File: config.mk
export PLATFORM = asap7
export DESIGN_NAME = down_timer
export DESIGN_NICKNAME = d
export VERILOG_FILES = /design/src/rtl/down_timer.sv
export SDC_FILE = /design/constraint.sdc
export NUM_CORES = 1
export LEC_CHECK = 0
export BUFFER_PORTS_ARGS = -buffer_cell BUFx2_ASAP7_75t_R
export CORE_UTILIZATION = 46
export CORNER = BC
export DETAILED_ROUTE_END_ITERATION = 10
export PLACE_DENSITY = 0.7
export SYNTH_ARGS = -nofsm -noshare
export SYNTH_HDL_FRONTEND = slang
export SYNTH_SLANG_ARGS = --single-unit
File: constraint.sdc
# times in ps, capacitances in fF
create_clock -name clk -period 200 [get_ports clk]
set_input_delay 10 -clock clk [delete_from_list [all_inputs] [get_ports clk]]
set_output_delay 10 -clock clk [all_outputs]
set_load 5 [all_outputs]
File: src/rtl/down_timer.sv
// Loadable down counter with one-shot / periodic reload and registered terminal-count pulse.
// Optional prescaler enabled by defining DOWN_TIMER_PRESCALE_EN.
module down_timer #(
  parameter int unsigned WIDTH    = 4,
  parameter int unsigned PRESCALE = 4
) (
  input  logic             clk,
  input  logic             n_reset,
  input  logic             enable,
  input  logic             load,
  input  logic [WIDTH-1:0] load_value,
  input  logic             mode,
  output logic [WIDTH-1:0] Q,
  output logic             zero,
  output logic             tc_pulse,
  output logic             running
);

  localparam logic [1:0] StIdle    = 2'd0;
  localparam logic [1:0] StRun     = 2'd1;
  localparam logic [1:0] StExpired = 2'd2;

  if (WIDTH < 2 || PRESCALE < 1) begin : g_param_check
    $error("down_timer: WIDTH must be >= 2 and PRESCALE >= 1");
  end

  logic [WIDTH-1:0] q_q, q_d;
  logic [WIDTH-1:0] reload_q, reload_d;
  logic             mode_q, mode_d;
  logic [1:0]       state_q, state_d;
  logic             tc_q, tc_d;
  logic             tick;
  logic             step;

  assign step = (state_q == StRun) && enable && !load;

`ifdef DOWN_TIMER_PRESCALE_EN
  localparam int unsigned PsW = (PRESCALE > 1) ? $clog2(PRESCALE) : 1;
  localparam logic [PsW-1:0] PsLast = PsW'(PRESCALE - 1);

  logic [PsW-1:0] psc_q, psc_d;

  assign tick = (psc_q == PsLast);

  always_comb begin
    psc_d = psc_q;
    if (load) begin
      psc_d = '0;
    end else if (step) begin
      psc_d = tick ? '0 : psc_q + 1'b1;
    end
  end

  always_ff @(posedge clk) begin
    if (!n_reset) psc_q <= '0;
    else          psc_q <= psc_d;
  end
`else
  assign tick = 1'b1;
`endif

  always_comb begin
    q_d      = q_q;
    reload_d = reload_q;
    mode_d   = mode_q;
    state_d  = state_q;
    tc_d     = 1'b0;
    if (load) begin
      q_d      = load_value;
      reload_d = load_value;
      mode_d   = mode;
      state_d  = (load_value != '0) ? StRun : StIdle;
    end else if (step && tick) begin
      if (q_q > WIDTH'(1)) begin
        q_d = q_q - 1'b1;
      end else if (q_q == WIDTH'(1)) begin
        tc_d = 1'b1;
        if (mode_q) begin
          q_d = reload_q;
        end else begin
          q_d     = '0;
          state_d = StExpired;
        end
      end
    end
  end

  always_ff @(posedge clk) begin
    if (!n_reset) begin
      q_q      <= '0;
      reload_q <= '0;
      mode_q   <= 1'b0;
      state_q  <= StIdle;
      tc_q     <= 1'b0;
    end else begin
      q_q      <= q_d;
      reload_q <= reload_d;
      mode_q   <= mode_d;
      state_q  <= state_d;
      tc_q     <= tc_d;
    end
  end

  assign Q        = q_q;
  assign zero     = (q_q == '0);
  assign tc_pulse = tc_q;
  assign running  = (state_q == StRun);

endmodule

==> results.txt, run 1 <==
----------------------------------------------------
[Critical path]
  Largest incremental delay on the critical path ... slightly above 50 ps
  FF-to-FF Start ... Q[3]
  Startpoint kind of the worst setup timing path ... flip-flop
  WP data required ... 190 ps
  Crit path launch ... Q[0]
  Bufs and invs on worst path ... 1
  Critical path, cell by cell ... AND3x2 -> AND2x6 -> BUFx2
  Top delay family on crit path ... flip-flops
  Crit Path Class ... flip-flop to output pin
  Arrival time of the worst setup path ... about 150 ps
  CP Capture Type ... output pin
  Cell at the slowest stage of the critical path ... DFFHQNx1
  Largest fanout on the critical path ... 5

[Global routing]
  GR Util All Layers ... about 5.4%
  GRT overflow ... 0
  Global-route wire length before repair ... approximately 300 microns
  Pin count of the biggest net entering global routing ... 14
  Vias in the first global route ... between 700 and 800

[Yosys]
  Ranking of synthesized cells by area ... DFFHQNx1, OA21x2, AND2x2
  Async set or reset register ratio after synthesis ... 0%
  Average footprint of a synthesized cell ... 0.126 sq um
  Post-synthesis register bit count ... 12
  Cell area after technology mapping ... 9.48 sq um
  Yosys warns ... 1
  Portion of synthesized cell area occupied by the leading cell type ... roughly 37%
  Most common cell in the synthesized netlist ... INVx1
  Post-synth net total ... 84
  Gate count after technology mapping ... 75
  Distinct cell type count after synthesis ... 24
  Most used flip-flop cell after synthesis ... DFFHQNx1
  Cell type with the largest total area after synthesis ... DFFHQNx1
  Part of the Yosys area used for sequential elements ... a little under two fifths
  Most used standard cells in the synthesized netlist ... INVx1, DFFHQNx1, AND2x2, OA21x2

[Worst hold path]
  Hold_sp ... mode
  Class of the tightest hold or removal check ... input port to flip-flop

[Floorplanning]
  DIE HEIGHT ... ~6.5 microns
  Number of placement rows ... 16
  Starting Density ... between 40 and 50%
  Floorplan core area ... 19.4 sq um
  Number of top-level design ports ... 16
  Area of the die ... ~43 sq um
  Die Span X ... around 6.5 microns

[Drt]
  Vias per std cell ... about 5.6
  DRC violations left ... 0
  Antenna-violating nets left ... 0
  1st-iter DRT viols ... 10
  Routed Wire Length ... between 150 and 200 microns
  WL per Instance ... between 1 and 1.5 microns
  Total vias in the final route ... between 700 and 800
  First-pass DRT Iterations ... 3

[Clocking]
  Worst-Skew Late Latency ... approximately 30 ps
  Root buffer cell ... BUFx2
  Setup Buffers After CTS ... 0
  Number of buffers inserted during clock tree synthesis ... 3
  Sink count of the clock tree ... 12
  Clock transition time at the flip-flop clock pins of the worst setup and hold paths ... about 17 ps
  Max H-tree Level ... 1
  CTS max path bufs ... 2
  CTS tree ... done

[Power and ir drop]
  Worst supply voltage drop on vdd ... approximately 6.0 mV
  Total power per unit cell area ... 18900 nW/um^2
  Part of the total power dissipated in the clock network ... between 20 and 30%
  Int Power ... around 160 uW
  Static leakage power ... between 6 and 7 nW
  Combinational power share ... between 20% and 30%
  Sw Ratio ... between 20% and 30%
  Net load switching power ... approximately 67 uW
  Sequential power share ... 45.3%

[Timing]
  Worst-margin pin slew ... between 40 and 50 ps
  RSZ-0062 raised after global routing ... false
  Least setup slack across all paths after layout ... about 39 ps
  Final cycle utilization of the critical path ... roughly 80%
  Worst hold slack across all endpoints ... 1.85 ps
  Maximum clock rate ... 6210 MHz
  Worst-case headroom to the max-slew limit ... between 80 and 90%
  Period minus WS final ... 161 ps
  Number of setup violations in the final report ... 0
  Total count of max-transition violations in the final report ... 0
  Worst clock skew on the final layout ... about 1.5 ps
  Final setup TNS ... 0 ps
  Hold violation count in the final report ... 0

[Placement]
  Last weighted congestion value of the routability-driven placer ... ~0.48
  Count of input and output buffers ... 15
  Post-placement setup slack ... 43.3 ps
  Sum of net half-perimeters after detailed placement ... ~130 microns

[Layout]
  Fraction of layout instances using a drive strength above 1 ... 47.9%
  Final antenna diode count ... 0
  Final-stage net count ... 104
  Post-synthesis to final-layout area growth ... 24.9%

[Outcome]
  Status ... complete, no violations

[Job]
  Maximum capacitance violations ... 0

----------------------------------------------------
==> final cells by class <==
cell class,count,area (sq um)
clock buffers,4,0.335
fillers,103,7.52
inverters,14,0.612
multi-input cells,47,5.22
flip-flops and latches,12,3.50
well taps,32,0.933
repair buffers,17,1.24
==> sequential cells by signal, summed over array words and instances, names as in the netlist <==
register / count
tc_pulse: 1
mode_q: 1
state_q: 2
reload_q: 4
Q: 4
==> layer usage <==
layer / up-vias / wire (microns) / GRT usage (%) / share of wire (%)
M1: 296 / - / - / -
M2: 363 / 66 / 12.1 / 41
M3: 40 / 71 / 9.13 / 44
M4: 7 / 18 / 3.30 / 11
M5: 0 / 4 / 2.15 / 2.5
M6: 0 / 0 / 0 / 0
M7: - / 0 / 0 / 0
==> per-stage QoR <==
step,util [%],std cells,instance area (sq um),power (mW)
final,61.1,126,11.8,0.224
after global routing,61.1,126,11.8,0.229
after CTS,61.1,126,11.8,0.224
after detailed placement,58.7,120,11.4,0.162
after global placement,58.7,120,11.4,0.162
after floorplan,-,75,9.48,0.150
==> path summary, 6_finish.rpt <==
kind,to,slack [ps],depth (start not counted)
max reg2reg,Q[3],48,4
min,mode_q,2,3
max,zero,39,3
min reg2reg,reload_q[0],50,2
==> cell families (layout without fill, tap and decap cells) <==
group                     after synthesis  in the layout  share of synthesized area [%]
DFF                                    12             12                           36.9
buffers and inverters                  16             35                           8.00
AOI/OAI and AO/OA                      21             21                           25.2
and+or+nand+nor                        25             25                           28.2
xor gates and xnor gates                1              1                           1.69
==> cells in the final DEF, fill, tap and decap left out, drive strengths merged <==
master,instances
BUF,21
AND2,8
OAI21,2
AO32,3
AND5,1
AOI21,2
NOR2,4
AO33,1
AND3,6
AND4,1
OR5,1
XOR2,1
DFFHQN,12
OR3,4
OA21,7
AO21,4
INV,14
OA211,1
AO31,1
==> power groups by stage <==
stage	Sequential, mW	Clock, mW	Combinational (mW)
floorplan	0.104	0	0.0458
global placement	0.104	0	0.0573
detailed placement	0.104	0	0.0572
CTS	0.101	0.0642	0.0582
global route	0.102	0.0674	0.0604
finish	0.101	0.0643	0.0580
==> worst reg2reg max path, delay by kind of cell (launching register included) <==
family          cells  stage delay, ps
simple gates        2              63
flops               1              51
compound gates      2              33
==> repair_timing <==
item / CTS / global route
gates resized for setup: 0 / 0
hold buffers: 2 / 0
endpoints found under the hold margin: 2 / 0
Power figures use the tool's default switching activity.
==> run 2: changes to the inputs <==
clock period = 160 ps   (was 200 ps; I/O delays follow)
==> run 2 against run 1 <==
Against the previous run: clock-buffer cell count down 1; cell area up 2.0%; critical path depth unchanged; combinational power up 32%; clock skew up 0.11 ps; global-route usage up 0.10 points; hold slack worse by 0.41 ps; clock power down 5.4%; wire length up 2.5%; first-iteration DRC count down 40%; final cell count up 2.4%.
==> results.txt, run 2 (synthesized netlist as in run 1, its figures left out) <==
----------------------------------------------------
[Drt]
  First-pass DRT Iterations ... 3 (unchanged)
  DRC violations left ... 0 (unchanged)
  Routed Wire Length ... 165 microns (was 161 microns)
  WL per Instance ... 1.28 microns (about the same)
  Total vias in the final route ... 706 (unchanged)
  Antenna-violating nets left ... 0 (unchanged)
  Vias per std cell ... 5.47 (was 5.60)
  1st-iter DRT viols ... 6 (was 10)

[Timing]
  Worst-margin pin slew ... 43.5 ps (was 44.8 ps)
  Hold violation count in the final report ... 0 (unchanged)
  Least setup slack across all paths after layout ... 8.08 ps (was 39.1 ps)
  Final cycle utilization of the critical path ... between 90% and 100%
  Worst-case headroom to the max-slew limit ... 86.4% (was 86.0%)
  Worst clock skew on the final layout ... 1.62 ps (was 1.51 ps)
  RSZ-0062 raised after global routing ... false (unchanged)
  Final setup TNS ... 0 ps (unchanged)
  Worst hold slack across all endpoints ... 1.43 ps (was 1.85 ps)
  Total count of max-transition violations in the final report ... 0 (unchanged)
  Period minus WS final ... 152 ps
  Number of setup violations in the final report ... 0 (unchanged)
  Maximum clock rate ... between 6000 and 7000 MHz

[Critical path]
  Startpoint kind of the worst setup timing path ... flip-flop (unchanged)
  CP Capture Type ... output pin (unchanged)
  WP data required ... 152 ps (was 190 ps)
  Crit Path Class ... flip-flop to output pin (unchanged)
  Largest fanout on the critical path ... 4 (was 5)
  Arrival time of the worst setup path ... 144 ps (was 151 ps)

[Floorplanning]
  Area of the die ... 42.7 sq um (unchanged)
  DIE HEIGHT ... 6.54 microns (unchanged)
  Number of top-level design ports ... 16 (unchanged)
  Floorplan core area ... 19.4 sq um (unchanged)
  Die Span X ... 6.54 microns (unchanged)
  Starting Density ... 48.9% (unchanged)
  Number of placement rows ... 16 (unchanged)

[Clocking]
  Root buffer cell ... BUFx2 (unchanged)
  # resized after CTS ... 0 (unchanged)
  Clock transition time at the flip-flop clock pins of the worst setup and hold paths ... 16 ps (was 17 ps)
  Post-cts hold buffer count ... 2 (unchanged)
  CTS tree ... done (unchanged)
  Worst-Skew Late Latency ... 30 ps (about the same)
  Max H-tree Level ... 1 (unchanged)
  Setup Buffers After CTS ... 0 (unchanged)
  Number of buffers inserted during clock tree synthesis ... 3 (unchanged)
  Sink count of the clock tree ... 12 (unchanged)
  CTS max path bufs ... 2 (unchanged)

[Power and ir drop]
  Static leakage power ... 7.32 nW (was 6.96 nW)
  Total power per unit cell area ... 21800 nW/um^2 (was 18900 nW/um^2)
  Tot Pwr ... 263 uW (was 224 uW)
  Worst supply voltage drop on vdd ... 4.90 mV (was 5.97 mV)

[Global routing]
  Pin count of the biggest net entering global routing ... 14 (unchanged)
  Global-route wire length before repair ... 288 microns (was 292 microns)
  GRT overflow ... 0 (unchanged)
  GR Util All Layers ... 5.51% (was 5.40%)
  Vias in the first global route ... 716 (was 713)

[Layout]
  Top library cells by usage in the layout, fill and taps aside ... BUFx2, INVx1, DFFHQNx1 (unchanged)
  Most common cell after layout, fill and taps aside ... BUFx2 (unchanged)
  Layout filler cell count ... 111 (was 103)
  Fraction of layout instances using a drive strength above 1 ... 49.5% (was 47.9%)
  Post-synthesis to final-layout area growth ... 27.4% (was 24.9%)
  Final-stage net count ... 108 (was 104)
  Final antenna diode count ... 0 (unchanged)

[Placement]
  Last weighted congestion value of the routability-driven placer ... 0.497 (was 0.478)
  Sum of net half-perimeters after detailed placement ... 135 microns (was 128 microns)
  Post-placement setup slack ... 7.59 ps (was 43.3 ps)
  Count of input and output buffers ... 15 (unchanged)

[Outcome]
  Status ... complete, no violations (unchanged)

[Worst hold path]
  Class of the tightest hold or removal check ... input port to flip-flop (unchanged)

[Job]
  Maximum capacitance violations ... 0 (unchanged)

----------------------------------------------------
[run 2: cell count changes in the layout (fill, tap and decap cells not counted), sizes merged]
cell	delta
BUF	+3
[run 2: metal layers]
layer,vias up,GRT usage (%),routed length (microns),share of wire (%)
M6,0,0,0,0
M7,-,0,0,0
M5,0,3.07,6,3.6
M1,303,-,-,-
M4,7,2.70,20,12
M3,41,10.3,76,46
M2,355,11.0,62,38
[run 2: area by class of cell]
type	instances	area [sq um]	area share, %
timing repair buffer	21	1.59	13.2
tap	32	0.933	7.73
multi-input combinational	47	5.22	43.2
inverter	14	0.612	5.07
clock buffer	3	0.219	1.81
sequential	12	3.50	29.0
[run 2: final timing paths]
check,start,endpoint,slack [ps],cells after the start
worst max-delay path,Q[1],zero,8,3
worst min-delay path,mode,mode_q,1,3
worst max register to register,Q[1],Q[3],11,4
worst min register to register,reload_q[2],reload_q[2],49,2
[run 2: power by group]
| group | internal (mW) | leakage [nW] | switching (mW) | total, mW |
|---|---|---|---|---|
| logic | 0.0381 | 5.25 | 0.0383 | 0.0764 |
| clock network | 0.0254 | 0.130 | 0.0354 | 0.0608 |
| registers | 0.120 | 1.94 | 0.00533 | 0.126 |
[run 2: worst max-delay path, cell delays in order, from the launching register on]
cell	delay [ps]
DFFHQNx1	48
AND3x2	27
AND2x6	19
BUFx2	19
[run 2: through the flow]
| step | util (%) | cells | instance area [sq um] |
|---|---|---|---|
| final | 62.3 | 129 | 12.1 |
| after global routing | 62.3 | 129 | 12.1 |
| after CTS | 62.3 | 129 | 12.1 |
| after detailed placement | 60.5 | 124 | 11.7 |
| after global placement | 60.5 | 124 | 11.7 |
| after floorplan | - | 75 | 9.48 |
==> run 3: changes to the inputs <==
CORE_UTILIZATION = 40   (was 46)
PLACE_DENSITY = unset   (was 0.7)
==> run 3 against run 2 <==
Against the previous run: power rose by 8.9%; register-to-register slack is essentially flat; hold slack improved by 2.2 ps; sequential share of layout area shrank 1.1 points; core utilization decreased by 5.3 points; first-iteration DRC count fell by 50%; sequential power is essentially flat; critical path depth unchanged; critical endpoint unchanged.
==> results.txt, run 3 (synthesized netlist as in run 1, its figures left out) <==
----------------------------------------------------
[Drt]
  M4 wirelength from detailed routing ... 10 microns (was 20 microns)
  M2 wire length ... 75 microns (was 62 microns)
  Antenna-violating nets left ... 0 (unchanged)
  Vias per std cell ... 5.50 (was 5.47)
  WL M3 ... 85 microns (was 76 microns)
  DRC violations left ... 0 (unchanged)
  Routed Wire Length ... 179 microns (was 165 microns)
  First-pass DRT Iterations ... 2 (was 3)
  1st-iter DRT viols ... 3 (was 6)
  WL per Instance ... 1.32 microns (was 1.28 microns)
  Total vias in the final route ... 748 (was 706)

[Timing]
  Worst clock skew on the final layout ... 2.57 ps (was 1.62 ps)
  Worst-case headroom to the max-slew limit ... 86.2% (was 86.4%)
  RSZ-0062 raised after global routing ... false (unchanged)
  Final cycle utilization of the critical path ... 96.5% (was 94.9%)
  Total count of max-transition violations in the final report ... 0 (unchanged)
  Worst-margin pin slew ... 44.1 ps (was 43.5 ps)
  Final setup TNS ... 0 ps (unchanged)
  Maximum clock rate ... 6480 MHz (was 6580 MHz)
  Number of setup violations in the final report ... 0 (unchanged)
  Period minus WS final ... 154 ps (was 152 ps)
  Worst hold slack across all endpoints ... 3.63 ps (was 1.43 ps)
  Hold violation count in the final report ... 0 (unchanged)

[Clocking]
  Number of buffers inserted during clock tree synthesis ... 3 (unchanged)
  Clock transition time at the flip-flop clock pins of the worst setup and hold paths ... 19 ps (was 16 ps)
  CTS tree ... done (unchanged)
  Max H-tree Level ... 1 (unchanged)
  Root buffer cell ... BUFx2 (unchanged)
  Sink count of the clock tree ... 12 (unchanged)
  CTS max path bufs ... 2 (unchanged)
  Worst-Skew Late Latency ... 31 ps (was 30 ps)

[Power and ir drop]
  Static leakage power ... 7.76 nW (was 7.32 nW)
  Tot Pwr ... 286 uW (was 263 uW)
  Worst supply voltage drop on vdd ... 5.88 mV (was 4.90 mV)
  Total power per unit cell area ... 22700 nW/um^2 (was 21800 nW/um^2)

[Placement]
  Cell area reported after detailed placement ... 11.8 sq um (was 11.7 sq um)
  Sum of net half-perimeters after detailed placement ... 137 microns (was 135 microns)
  Count of input and output buffers ... 15 (unchanged)
  Number of placed instances, taps included ... 126 (was 124)
  Last weighted congestion value of the routability-driven placer ... 0.499 (was 0.497)

[Worst hold path]
  Class of the tightest hold or removal check ... input port to flip-flop (unchanged)
  Hold Crit Depth ... 3 (unchanged)
  Worst Hold Endpoint ... reload_q[1] (was mode_q)
  Hold_sp ... load_value[1] (was mode)

[Outcome]
  Status ... complete, no violations (unchanged)

[Layout]
  Post-route non-filler standard cell count ... 136 (was 129)
  Total area of sequential cells ... 3.51 sq um (was 3.50 sq um)
  Multi-input combinational cell area ... 5.22 sq um (unchanged)
  Final-stage net count ... 112 (was 108)
  Final antenna diode count ... 0 (unchanged)
  Top library cells by usage in the layout, fill and taps aside ... BUFx2, INVx1, DFFHQNx1 (unchanged)
  Most common cell after layout, fill and taps aside ... BUFx2 (unchanged)
  Summed area of non-filler cells in the final layout ... 12.6 sq um (was 12.1 sq um)
  Fraction of layout instances using a drive strength above 1 ... 52.9% (was 49.5%)
  Layout filler cell count ... 134 (was 111)
  Post-synthesis to final-layout area growth ... 32.8% (was 27.4%)

[Floorplanning]
  Floorplan core area ... 22.1 sq um (was 19.4 sq um)
  DIE HEIGHT ... 6.87 microns (was 6.54 microns)
  Die Span X ... 6.87 microns (was 6.54 microns)
  Area of the die ... 47.2 sq um (was 42.7 sq um)
  Number of placement rows ... 17 (was 16)
  Number of top-level design ports ... 16 (unchanged)
  Starting Density ... 43.0% (was 48.9%)

[Job]
  Maximum capacitance violations ... 0 (unchanged)

[Critical path]
  Worst reg-to-reg setup slack ... 12 ps (was 11 ps)
  Arrival time of the worst setup path ... 146 ps (was 144 ps)
  Largest incremental delay on the critical path ... 49 ps (was 48 ps)
  Reg-to-reg endpoint ... Q[3] (unchanged)
  WP data required ... 152 ps (about the same)
  Top delay family on crit path ... flip-flops (unchanged)
  Critical path, cell by cell ... AND3x2 -> AND2x6 -> BUFx2 (unchanged)
  Startpoint kind of the worst setup timing path ... flip-flop (unchanged)
  Bufs and invs on worst path ... 1 (unchanged)
  Cell at the slowest stage of the critical path ... DFFHQNx2 (was DFFHQNx1)
  Crit Path Class ... flip-flop to output pin (unchanged)
  Largest fanout on the critical path ... 5 (was 4)
  CP Capture Type ... output pin (unchanged)
  Depth of the most critical reg-to-reg path ... 4 (unchanged)
  FF-to-FF Start ... Q[2] (was Q[1])

[Global routing]
  GR Util All Layers ... 5.05% (was 5.51%)
  Pin count of the biggest net entering global routing ... 14 (unchanged)
  Vias in the first global route ... 737 (was 716)
  GRT overflow ... 0 (unchanged)
  Global-route wire length before repair ... 307 microns (was 288 microns)

----------------------------------------------------
==> run 3: changes by cell type in the layout (fill, tap and decap cells not counted) <==
cell,previous run,this run
BUFx4f,0,1
DFFHQNx2,0,1
BUFx3,4,6
DFFHQNx1,12,11
BUFx2,20,22
==> run 3: tightest hold or removal path, delay by kind of cell <==
kind,cells,cell delay (ps)
buf+inv,2,24
compound gates,1,16
==> run 3: final cells by class <==
cell class / instances / area share [%]
sequential: 12 / 27.9
inverter: 14 / 4.87
timing repair buffer: 25 / 15.2
clock buffer: 4 / 2.67
tap: 34 / 7.88
multi-input combinational: 47 / 41.5
==> run 3: worst max path at each step <==
stage          from   end  cells past startpoint
6_report       Q[0]  zero                      3
5_1_grt        Q[0]  zero                      3
4_1_cts        Q[0]  zero                      3
3_5_place_dp   Q[2]  Q[3]                      4
3_3_place_gp   Q[2]  Q[3]                      4
2_1_floorplan  Q[0]  Q[3]                      4
==> run 3: routing by layer <==
metal | vias up | part of all wire (%) | global-route usage (%)
M4 | 12 | 5.6 | 1.89
M7 | - | 0 | 0
M2 | 388 | 42 | 10.5
M6 | 0 | 0 | 0
M1 | 312 | - | -
M5 | 0 | 4.5 | 2.98
M3 | 36 | 47 | 9.43
==> run 3: repair_timing <==
item | 4_1_cts | 5_1_grt
endpoints found under the setup margin | 0 | 1
hold endpoints to repair | 3 | 1
gates resized for setup | 0 | 1
hold buffers | 3 | 1
setup buffers | 0 | 2
==> run 3: through the flow <==
stage          worst slack [ps]  util (%)
2_1_floorplan              6.15         -
3_3_place_gp               12.4      53.3
3_5_place_dp               11.1      53.3
4_1_cts                   0.414      55.8
5_1_grt                    1.33      57.0
6_report                   5.62      57.0
==> run 3: report_power, final <==
| part | total [mW] | internal, mW | switching [mW] | leakage, nW |
|---|---|---|---|---|
| combinational | 0.0799 | 0.0407 | 0.0391 | 5.56 |
| sequential | 0.126 | 0.120 | 0.00543 | 1.98 |
| clock | 0.0807 | 0.0402 | 0.0405 | 0.217 |
| total | 0.286 | 0.201 | 0.0850 | 7.76 |
